File: config.mk
export PLATFORM = ihp-sg13g2
export DESIGN_NAME = lsu_mem_master
export DESIGN_NICKNAME = d
export VERILOG_FILES = /design/src/rtl/lsu_pkg.sv /design/src/rtl/lsu_byte_lane.sv /design/src/rtl/lsu_mem_master.sv
export SDC_FILE = /design/constraint.sdc
export NUM_CORES = 1
export LEC_CHECK = 0
export BUFFER_PORTS_ARGS = -buffer_cell sg13g2_buf_2
export CORE_ASPECT_RATIO = 1.1
export CORE_UTILIZATION = 56
export CTS_CLUSTER_SIZE = 6
export DETAILED_ROUTE_END_ITERATION = 12
export GPL_ROUTABILITY_DRIVEN = 0
export MAX_ROUTING_LAYER = Metal4
export PLACE_DENSITY = 0.83
export RECOVER_POWER = 50
export SYNTH_ARGS = -nofsm -noshare
export SYNTH_HDL_FRONTEND = slang
export SYNTH_SLANG_ARGS = --single-unit
File: constraint.sdc
create_clock -name clk -period 4.4 [get_ports clk]
set_clock_uncertainty 0.15 [all_clocks]
set_input_delay 0.44 -clock clk [delete_from_list [all_inputs] [get_ports clk]]
set_output_delay 0.44 -clock clk [all_outputs]
set_load 0.01 [all_outputs]
File: src/rtl/lsu_pkg.sv
// Shared constants and helpers for the load/store unit memory master:
// funct3 encodings, FSM state codes and request legality checks.
package lsu_pkg;

  localparam logic [2:0] F3_B  = 3'b000;
  localparam logic [2:0] F3_H  = 3'b001;
  localparam logic [2:0] F3_W  = 3'b010;
  localparam logic [2:0] F3_D  = 3'b011;
  localparam logic [2:0] F3_BU = 3'b100;
  localparam logic [2:0] F3_HU = 3'b101;
  localparam logic [2:0] F3_WU = 3'b110;

  localparam logic [1:0] ST_IDLE = 2'd0;
  localparam logic [1:0] ST_RD   = 2'd1;
  localparam logic [1:0] ST_WR   = 2'd2;
  localparam logic [1:0] ST_RESP = 2'd3;

  // Access size comes from funct3[1:0]; the offset must be a multiple of it.
  function automatic logic is_misaligned(input logic [2:0] funct3, input logic [2:0] off);
    logic mis;
    case (funct3[1:0])
      2'b00:   mis = 1'b0;
      2'b01:   mis = off[0];
      2'b10:   mis = |off[1:0];
      default: mis = |off;
    endcase
    return mis;
  endfunction

  // Loads reject 111 only; stores only exist for widths 000..011.
  function automatic logic is_illegal(input logic store, input logic [2:0] funct3);
    return store ? funct3[2] : (funct3 == 3'b111);
  endfunction

  // Offset used when alignment checking is disabled: low bits below the
  // access size are dropped.
  function automatic logic [2:0] force_align(input logic [2:0] funct3, input logic [2:0] off);
    logic [2:0] r;
    case (funct3[1:0])
      2'b00:   r = off;
      2'b01:   r = {off[2:1], 1'b0};
      2'b10:   r = {off[2], 2'b00};
      default: r = 3'b000;
    endcase
    return r;
  endfunction

endpackage

File: src/rtl/lsu_byte_lane.sv
// Byte-lane steering for a doubleword-wide memory: extracts and extends
// load data, and merges sub-doubleword store data into an old dword.
module lsu_byte_lane
  import lsu_pkg::*;
#(
  parameter int XLEN = 64
) (
  input  logic [XLEN-1:0] rd_dword,
  input  logic [XLEN-1:0] wdata,
  input  logic [2:0]      offset,
  input  logic [2:0]      funct3,
  output logic [XLEN-1:0] load_val,
  output logic [XLEN-1:0] merged
);

  logic [5:0]      sh;
  logic [XLEN-1:0] shifted;
  logic [XLEN-1:0] lane_mask;
  logic [XLEN-1:0] mask;

  function automatic logic [XLEN-1:0] sext8(input logic signed [7:0] v);
    logic signed [XLEN-1:0] r;
    r = v;
    return r;
  endfunction

  function automatic logic [XLEN-1:0] sext16(input logic signed [15:0] v);
    logic signed [XLEN-1:0] r;
    r = v;
    return r;
  endfunction

  function automatic logic [XLEN-1:0] sext32(input logic signed [31:0] v);
    logic signed [XLEN-1:0] r;
    r = v;
    return r;
  endfunction

  // Load extraction: shift the addressed lane down, then extend by funct3.
  always_comb begin
    sh      = {offset, 3'b000};
    shifted = rd_dword >> sh;
    case (funct3)
      F3_B:    load_val = sext8(shifted[7:0]);
      F3_H:    load_val = sext16(shifted[15:0]);
      F3_W:    load_val = sext32(shifted[31:0]);
      F3_BU:   load_val = {{(XLEN-8){1'b0}}, shifted[7:0]};
      F3_HU:   load_val = {{(XLEN-16){1'b0}}, shifted[15:0]};
      F3_WU:   load_val = {{(XLEN-32){1'b0}}, shifted[31:0]};
      F3_D:    load_val = shifted;
      default: load_val = shifted;
    endcase
  end

  // Store merge: replace only the lanes covered by the access width.
  always_comb begin
    case (funct3[1:0])
      2'b00:   lane_mask = {{(XLEN-8){1'b0}}, 8'hFF};
      2'b01:   lane_mask = {{(XLEN-16){1'b0}}, 16'hFFFF};
      2'b10:   lane_mask = {{(XLEN-32){1'b0}}, 32'hFFFF_FFFF};
      default: lane_mask = {XLEN{1'b1}};
    endcase
    mask   = lane_mask << sh;
    merged = (rd_dword & ~mask) | ((wdata << sh) & mask);
  end

endmodule

File: src/rtl/lsu_mem_master.sv
// Memory-port initiator for RV64 loads/stores. One request at a time;
// sub-doubleword stores use read-modify-write on the dword-wide memory.
module lsu_mem_master
  import lsu_pkg::*;
#(
  parameter int XLEN        = 64,
  parameter bit CHECK_ALIGN = 1'b1
) (
  input  logic            clk,
  input  logic            reset,
  input  logic            req_valid,
  output logic            req_ready,
  input  logic            req_store,
  input  logic [2:0]      req_funct3,
  input  logic [XLEN-1:0] req_addr,
  input  logic [XLEN-1:0] req_wdata,
  output logic            resp_valid,
  input  logic            resp_ready,
  output logic [XLEN-1:0] resp_rdata,
  output logic            resp_err,
  output logic            mem_read,
  output logic            mem_write,
  output logic [XLEN-1:0] mem_address,
  output logic [XLEN-1:0] mem_write_data,
  input  logic [XLEN-1:0] mem_read_data
);

  logic [1:0]      state;
  logic            acc_err;
  logic [2:0]      acc_off;

  logic            store_p0;
  logic [2:0]      funct3_p0;
  logic [2:0]      offset_p0;
  logic [XLEN-1:0] wdata_p0;

  logic [XLEN-1:0] load_val;
  logic [XLEN-1:0] merged;

  // Acceptance decode: legality and the lane offset the access will use.
  always_comb begin
    req_ready = (state == ST_IDLE);
    acc_off   = CHECK_ALIGN ? req_addr[2:0] : force_align(req_funct3, req_addr[2:0]);
    acc_err   = is_illegal(req_store, req_funct3) |
                (CHECK_ALIGN & is_misaligned(req_funct3, req_addr[2:0]));
  end

  // Request capture stage: inputs are frozen at acceptance.
  always_ff @(posedge clk) begin
    if (req_ready && req_valid) begin
      store_p0  <= req_store;
      funct3_p0 <= req_funct3;
      offset_p0 <= acc_off;
      wdata_p0  <= req_wdata;
    end
  end

  lsu_byte_lane #(.XLEN(XLEN)) u_lane (
    .rd_dword (mem_read_data),
    .wdata    (wdata_p0),
    .offset   (offset_p0),
    .funct3   (funct3_p0),
    .load_val (load_val),
    .merged   (merged)
  );

  // Control FSM driving registered memory strobes and response outputs.
  always_ff @(posedge clk or posedge reset) begin
    if (reset) begin
      state          <= ST_IDLE;
      mem_read       <= 1'b0;
      mem_write      <= 1'b0;
      mem_address    <= '0;
      mem_write_data <= '0;
      resp_valid     <= 1'b0;
      resp_err       <= 1'b0;
      resp_rdata     <= '0;
    end else begin
      case (state)
        ST_IDLE: begin
          if (req_valid) begin
            if (acc_err) begin
              state      <= ST_RESP;
              resp_valid <= 1'b1;
              resp_err   <= 1'b1;
              resp_rdata <= '0;
            end else begin
              mem_address <= {req_addr[XLEN-1:3], 3'b000};
              if (req_store && (req_funct3[1:0] == 2'b11)) begin
                state          <= ST_WR;
                mem_write      <= 1'b1;
                mem_write_data <= req_wdata;
              end else begin
                state    <= ST_RD;
                mem_read <= 1'b1;
              end
            end
          end
        end
        ST_RD: begin
          mem_read <= 1'b0;
          if (store_p0) begin
            state          <= ST_WR;
            mem_write      <= 1'b1;
            mem_write_data <= merged;
          end else begin
            state      <= ST_RESP;
            resp_valid <= 1'b1;
            resp_err   <= 1'b0;
            resp_rdata <= load_val;
          end
        end
        ST_WR: begin
          state      <= ST_RESP;
          mem_write  <= 1'b0;
          resp_valid <= 1'b1;
          resp_err   <= 1'b0;
          resp_rdata <= '0;
        end
        ST_RESP: begin
          if (resp_ready) begin
            state      <= ST_IDLE;
            resp_valid <= 1'b0;
            resp_err   <= 1'b0;
          end
        end
        default: state <= ST_IDLE;
      endcase
    end
  end

endmodule

==> results.cfg, run 1 <==
[synthesis]
synth_top_area_share_pct = 45.3
synthTopCellsByArea = dfrbpq_1, mux2_1, mux4_1, a22oi_1, nand3_1
yosys.area.top_type = dfrbpq_1
ys_types = 36
yosys_warnings = 1
syn_area_per_cell_um2 = 19.9
syn_inst = 1447
synth_area_um2 = 28800
ys.flop_type = dfrbpq_1
synth_seq_cells = 266
yosysSeqAreaShare_pct = 45.3

[clock_network]
cts_tree = built
clk_latency_ns = 0.33
root_buffer = buf_8
cts_buffers = 54
clkTransAtPathRegs_ns = 0.02
clockBufferDepth = 3
cts_setup_buffers = 0
cts_num_sinks = 266
cts_hold_buf = 0
h-tree-depth = 3
cts-resized-gates = 0

[global_route]
grt_usage_pct = 19.8
grt_max_degree = 9
grt_pass1_vias = 13647
antenna_found_initial = 0
grt_overflow = 0
grt_pass1_wl_um = 110000

[timing]
finalSetupTns_ns = 0
drv_fanout = 0
min_period_ns = 2.91
worstMarginPinSlew_ns = 0.744
fin_crit_sh_pct = 66.2
hold_violations = 0
finalSetupViolCount = 0
slew_headroom_pct = 70.3
rsz0062_at_grt = no
max_freq_mhz = 343
slew_violations = 0

[flow_run]
max-cap-violations = 0

[drt]
detail-route-antenna-nets = 0
vias = 13679
wl_per_cell_um = 39.4
wl_metal4_um = 7390
firstDrtPassIters = 5
via_per_inst = 6.96
drt_wl_total_um = 77500
metal2_length_um = 36100
drc = 0
drtIter0Drc = 1207
wl_metal3_um = 34000

[setup_path]
crit_type = reg2reg
endpoint_kind = register
cp.required_ns = 4.45
r2r_setup_slack_ns = 1.49
cp_max_fo = 8
start_kind = register
reg2reg_to = mem_write_data[50]
ff2ff_path_depth = 7
worst_ep_arrival_time_ns = 2.96
r2r_start = state[1]

[layout]
final_cell_mix = buf_1, mux2_1, dfrbpq_1, buf_2, nand2_1
final_util_pct = 67.3
fin_cells = 1965
mostFrequentLayoutCell = buf_1
nFillCells = 2384
layout-drive-gt1-share_pct = 13.8
nets = 2163
area.growth.synth_to_final_pct = 18.1
register_area_um2 = 13000
multi_input_area_um2 = 13300
antenna_cells = 0

[outcome]
status = finished clean

[placement]
port_buffers = 393
hpwl_um = 63400
dp.cells = 1907

[min_path]
hold_path_class = in2reg
hold_end = resp_valid
min_from = resp_ready
holdPathStages = 2

[die]
n_tap_cell = 0
core_um2 = 50500
die_area_um2 = 68500
die_w_um = 251
ios = 397
die_y_um = 273
start_util_pct = 56.9
num_rows = 62

[power]
leakagePower_uw = 1.28
powerDensity_nw_per_um2 = 365
ir_worst_vdd_mv = 4.26
-- registers in the layout, indices dropped and copies added, names as in the netlist --
register	flops
mem_address	61
resp_rdata	64
resp_err	1
mem_write	1
funct3_p0	3
mem_read	1
store_p0	1
state	2
wdata_p0	64
offset_p0	3
resp_valid	1
mem_write_data	64
-- final cells by class --
class                           instances  share of cell area (%)
Timing Repair Buffer                  573                    13.3
Tie cell                               74                    1.58
Multi-Input combinational cell        954                    39.0
Clock buffer                           57                    7.03
Sequential cell                       266                    38.4
Inverter                               40                   0.668
Clock inverter                          1                  0.0320
-- cells by family (layout without fill, tap and decap cells) --
family | after synthesis | count (layout) | share of synthesized area, %
other | 2 | 74 | 0.0505
and+or+nand+nor | 367 | 367 | 11.6
buffers and inverters | 225 | 671 | 8.50
muxes | 376 | 376 | 26.8
AOI/OAI and AO/OA | 211 | 211 | 7.64
DFF | 266 | 266 | 45.3
-- power by group --
group	total (uW)	switching, uW	internal (uW)
clock	2520	798	1720
sequential	5300	579	4720
combinational	4560	2310	2250
-- per-layer routing --
| metal | global-route usage (%) | part of all wire, % | up-vias |
|---|---|---|---|
| Metal1 | - | - | 6462 |
| Metal2 | 34.6 | 47 | 6482 |
| Metal3 | 22.1 | 44 | 735 |
| Metal4 | 2.10 | 9.5 | 0 |
| Metal5 | - | 0 | - |
-- synth_stat cells, types with 2 or more instances --
| library cell | n |
|---|---|
| a21o_1 | 18 |
| nor2b_2 | 2 |
| nor2_1 | 9 |
| a22oi_1 | 91 |
| nand2_2 | 2 |
| inv_1 | 37 |
| and2_1 | 14 |
| o21ai_1 | 62 |
| nor2_2 | 5 |
| nor4_1 | 5 |
| dfrbpq_1 | 266 |
| nand3b_1 | 25 |
| inv_2 | 2 |
| nand2_1 | 110 |
| mux2_1 | 331 |
| nand2b_1 | 17 |
| nand3_1 | 101 |
| nand4_1 | 35 |
| buf_4 | 40 |
| mux4_1 | 45 |
| nor4_2 | 2 |
| nor2b_1 | 21 |
| and3_1 | 5 |
| buf_8 | 29 |
| buf_1 | 75 |
| buf_2 | 40 |
| nor3_1 | 4 |
| or2_1 | 8 |
| a221oi_1 | 10 |
| a21oi_1 | 30 |
-- metrics by stage --
step | cell area [um^2] | total power [uW] | hold slack [ns] | setup WS [ns]
after global routing | 34000 | 12900 | 0.121 | 1.35
after global placement | 31900 | 9800 | 0.132 | 1.62
after detailed placement | 31900 | 9900 | 0.136 | 1.51
after CTS | 34300 | 12500 | 0.122 | 1.66
final | 34000 | 12400 | 0.144 | 1.49
after floorplan | 29300 | 8650 | 0.142 | 0.295
-- worst max-delay path by stage --
stage / startpoint / endpoint / slack [ns]
after floorplan: reset / mem_address[10] / 0.30
after global placement: req_valid / mem_write_data[62] / 1.62
after detailed placement: req_valid / mem_write_data[62] / 1.51
after CTS: state[1] / mem_write_data[63] / 1.66
after global routing: state[1] / mem_write_data[55] / 1.35
final: state[1] / mem_write_data[50] / 1.49
-- worst max-delay path, cell delays in order (launching register included) --
cell	delay, ns
dfrbpq_1	0.22
nor2_1	0.22
and2_1	0.28
nand4_1	0.66
nand2_1	0.51
buf_1	0.28
buf_1	0.25
mux2_1	0.21
Note: power is estimated with default switching activity, not from simulation.
==> inputs of run 2 (changes only) <==
Clock period 4.4 ns to 2.68 ns, I/O delays scaled along.
==> results.cfg, run 2 (synthesis results as in run 1) <==
[outcome]
status = finished clean

[global_route]
grt_usage_pct = 22.1
grt_pass1_wl_um = 122000
grt_max_degree = 9
grt_pass1_vias = 14506
grt_overflow = 0
antenna_found_initial = 0

[setup_path]
path_common_cell = buf_1
r2r_start = state[1]
cp_top_family = buffers and inverters
cp.required_ns = 2.73
endpoint_kind = register
path_buf_inv = 4
path_cells = nor2_1 > and2_1 > buf_1 > buf_1 > buf_1 > buf_1 > mux2_1
worst_ep_arrival_time_ns = 2.14
cp_num_cells = 7
critPathMaxStageDelay_ns = 0.25
crit_start = state[1]
ff2ff_path_depth = 7
crit_type = reg2reg
cp_max_fo = 8
cpMaxStageDelayCell = and2_1
start_kind = register

[timing]
fin_crit_sh_pct = 77.8
worstMarginPinSlew_ns = 0.607
slew_headroom_pct = 75.8
finalSetupViolCount = 0
finalSetupTns_ns = 0
slew_violations = 0
min_period_ns = 2.08
hold_violations = 0
max_freq_mhz = 480
rsz0062_at_grt = no
drv_fanout = 0

[clock_network]
cts-resized-gates = 0
cts_num_sinks = 266
clkTransAtPathRegs_ns = 0.02
h-tree-depth = 3
root_buffer = buf_8
clockBufferDepth = 3
clk_latency_ns = 0.32
cts_buffers = 54
cts_tree = built

[die]
core_um2 = 50500
die_w_um = 251
start_util_pct = 56.9
die_y_um = 273
num_rows = 62
n_tap_cell = 0
ios = 397
die_area_um2 = 68500

[drt]
drt_wl_total_um = 86400
wl_metal3_um = 36400
wl_metal4_um = 7630
vias = 14774
firstDrtPassIters = 5
drtIter0Drc = 1490
metal2_length_um = 42300
detail-route-antenna-nets = 0
via_per_inst = 7.01
drc = 0
top_layer_used = Metal4
wl_per_cell_um = 41.0

[layout]
area.growth.synth_to_final_pct = 25.6
nets = 2305
final_cell_mix = buf_1, mux2_1, dfrbpq_1, buf_2, dlygate4sd3_1
reg_top3 = mem_write_data x64, resp_rdata x64, wdata_p0 x64
layout-drive-gt1-share_pct = 13.3
antenna_cells = 0
mostFrequentLayoutCell = buf_1

[min_path]
hold_path_class = in2reg
min_from = req_funct3[2]
holdPathStages = 2

[placement]
port_buffers = 393
hpwl_um = 64500

[power]
leakagePower_uw = 1.21
powerDensity_nw_per_um2 = 575
ir_worst_vdd_mv = 9.22
total_power_uw = 20800

[flow_run]
max-cap-violations = 0
[run 2: per-layer routing]
metal   track usage [%]  vias to the layer above
Metal3             23.4                      815
Metal2             40.4                     7215
Metal5                -                        -
Metal1                -                     6744
Metal4             2.09                        0
[run 2: power by group]
group | switching (uW) | internal [uW] | total [uW]
sequential | 994 | 7750 | 8750
combinational | 3990 | 3840 | 7830
clock | 1340 | 2830 | 4180
total | 6320 | 14400 | 20800
[run 2: final timing paths]
| check | to | slack (ns) |
|---|---|---|
| setup / recovery | wdata_p0[42] | 0.60 |
| hold / removal | funct3_p0[2] | 0.02 |
| setup reg to reg | wdata_p0[42] | 0.60 |
| hold reg to reg | mem_read | 0.15 |
| max in group asynchronous | mem_write_data[8] | 1.28 |
| min in group asynchronous | mem_address[22] | 0.35 |
[run 2: layout make-up]
type / instances / area, um^2
Inverter: 40 / 227
Tie cell: 74 / 537
Timing Repair Buffer: 715 / 6650
Sequential cell: 266 / 13000
Fill cell: 2187 / 14400
Multi-Input combinational cell: 954 / 13300
Clock buffer: 57 / 2390
Clock inverter: 1 / 10.9
[run 2: worst reg2reg max path, stage by stage (launching register included)]
cell and delay, ns:
dfrbpq_1 0.22, nor2_1 0.22, and2_1 0.25, buf_1 0.23, buf_1 0.23, buf_1 0.21, buf_1 0.25, mux2_1 0.22
[run 2: timing repair]
item / 4_1_cts / 5_1_grt
hold endpoints to repair: 109 / 8
setup buffers: 0 / 0
hold buffers: 108 / 8
[run 2: stage by stage]
| stage | area (um^2) | hold WS, ns | cells | utilization [%] | setup WS (ns) |
|---|---|---|---|---|---|
| 3_3_place_gp | 32200 | 0.135 | 1933 | 63.7 | 0.759 |
| 4_1_cts | 36300 | 0.0000461 | 2099 | 71.9 | 0.698 |
| 5_1_grt | 36100 | 0.00210 | 2107 | 71.5 | 0.462 |
| 3_5_place_dp | 32200 | 0.136 | 1933 | 63.7 | 0.712 |
| 6_report | 36100 | 0.0248 | 2107 | 71.5 | 0.596 |
| 2_1_floorplan | 29300 | 0.142 | 1519 | - | 0.374 |
==> inputs of run 3 (changes only) <==
Settings changed: CORE_UTILIZATION 56 to 50, PLACE_DENSITY 0.83 to 0.78.
Clock period 2.68 ns to 1.8 ns, I/O delays scaled along.
==> results.cfg, run 3 (synthesis results as in run 1) <==
[setup_path]
path_buf_inv = 3
crit_type = reg2reg
path_cells = buf_8 > buf_1 > mux2_1 > mux4_1 > nor4_1 > buf_1 > o21ai_1 > mux2_1
worst_ep_arrival_time_ns = 1.85
cp_max_fo = 8
cp.required_ns = 1.85
critPathMaxStageDelay_ns = 0.29
ff2ff_path_depth = 8
r2r_start = offset_p0[0]
r2r_setup_slack_ns = 0.006
cp_top_family = multiplexers
reg2reg_to = mem_write_data[60]
start_kind = register
endpoint_kind = register
cpMaxStageDelayCell = nor4_1

[drt]
firstDrtPassIters = 6
via_per_inst = 6.84
detail-route-antenna-nets = 0
wl_per_cell_um = 40.9
drc = 0
drt_wl_total_um = 89100
vias = 14929
drtIter0Drc = 1368

[layout]
antenna_cells = 0
nets = 2380
final_util_pct = 65.7
multi_input_area_um2 = 13300
layout-drive-gt1-share_pct = 18.2
final_area_um2 = 37400
nFillCells = 2664
register_area_um2 = 13000
area.growth.synth_to_final_pct = 29.9
mostFrequentLayoutCell = mux2_1
reg_top3 = mem_write_data x64, resp_rdata x64, wdata_p0 x64
final_cell_mix = mux2_1, buf_1, buf_2, dfrbpq_1, dlygate4sd3_1

[clock_network]
clkTransAtPathRegs_ns = 0.03
clk_latency_ns = 0.33
h-tree-depth = 3
cts_buffers = 54
root_buffer = buf_8
clockBufferDepth = 3
cts_num_sinks = 266
cts_tree = built

[timing]
slew_violations = 0
finalSetupViolCount = 0
finalSetupTns_ns = 0
drv_fanout = 0
worstMarginPinSlew_ns = 0.392
min_period_ns = 1.79
fin_crit_sh_pct = 99.7
slew_headroom_pct = 84.4
hold_violations = 0
max_freq_mhz = 557

[global_route]
grt_overflow = 0
grt_max_degree = 9
grt_usage_pct = 20.7
grt_pass1_vias = 14900
grt_pass1_wl_um = 126000
antenna_found_initial = 0

[power]
leakagePower_uw = 1.55
ir_worst_vdd_mv = 20.8
powerDensity_nw_per_um2 = 847
total_power_uw = 31600

[min_path]
hold_path_class = in2reg
min_from = mem_read_data[63]
holdPathStages = 3
hold_end = resp_rdata[63]

[die]
ios = 397
die_area_um2 = 75500
die_w_um = 264
n_tap_cell = 0
start_util_pct = 50.6
num_rows = 66
die_y_um = 287
core_um2 = 56900

[placement]
place_area_um2 = 32900
port_buffers = 393
hpwl_um = 68200

[flow_run]
max-cap-violations = 0

[outcome]
status = finished clean
run 3: what timing repair did:
| item | 4_1_cts | 5_1_grt |
|---|---|---|
| hold endpoints to repair | 180 | 1 |
| setup endpoints to repair | 5 | 65 |
| setup buffers | 0 | 2 |
| resized for setup | 1 | 9 |
| pin swaps | 0 | 2 |
| hold buffers | 140 | 1 |
run 3: power by group:
part	total [uW]	internal [uW]	switching [uW]
sequential	13000	11500	1430
clock	6260	4220	2040
combinational	12400	6280	6120
total	31600	22000	9590
run 3: worst max path at each step:
| stage | startpoint | endpoint | slack [ns] | cells after the start |
|---|---|---|---|---|
| 2_1_floorplan | state[0] | resp_rdata[36] | 0.40 | 11 |
| 3_3_place_gp | offset_p0[0] | mem_write_data[60] | 0.08 | 8 |
| 3_5_place_dp | offset_p0[0] | resp_rdata[40] | -0.02 | 9 |
| 4_1_cts | req_addr[0] | mem_address[45] | 0.04 | 9 |
| 5_1_grt | offset_p0[0] | mem_write_data[60] | -0.002 | 8 |
| 6_report | offset_p0[0] | mem_write_data[60] | 0.006 | 8 |
run 3: through the flow:
step | worst slack (ns) | hold WS (ns) | cells
floorplan | 0.404 | 0.0989 | 1519
global placement | 0.0798 | 0.138 | 1980
detailed placement | -0.0169 | 0.135 | 1981
CTS | 0.0366 | 0.00453 | 2179
global route | -0.00241 | 0.0356 | 2182
finish | 0.00595 | 0.0259 | 2182
run 3: cell type report:
class	count	share of cell area, %
clock inverters	1	0.0291
flip-flops and latches	266	34.9
multi-input cells	954	35.5
clock buffers	57	6.40
repair buffers	790	21.1
inverters	40	0.607
tie cells	74	1.44
run 3: worst register-to-register path, stage by stage (launching register included):
cell,delay [ns]
dfrbpq_1,0.22
buf_8,0.11
buf_1,0.13
mux2_1,0.22
mux4_1,0.22
nor4_1,0.29
buf_1,0.14
o21ai_1,0.07
mux2_1,0.11
run 3: routing by layer:
metal / track usage [%] / vias up / routed length, um
Metal1: - / 6892 / -
Metal4: 2.39 / 0 / 8540
Metal2: 36.5 / 7165 / 42200
Metal5: - / - / 0
Metal3: 22.7 / 872 / 38400
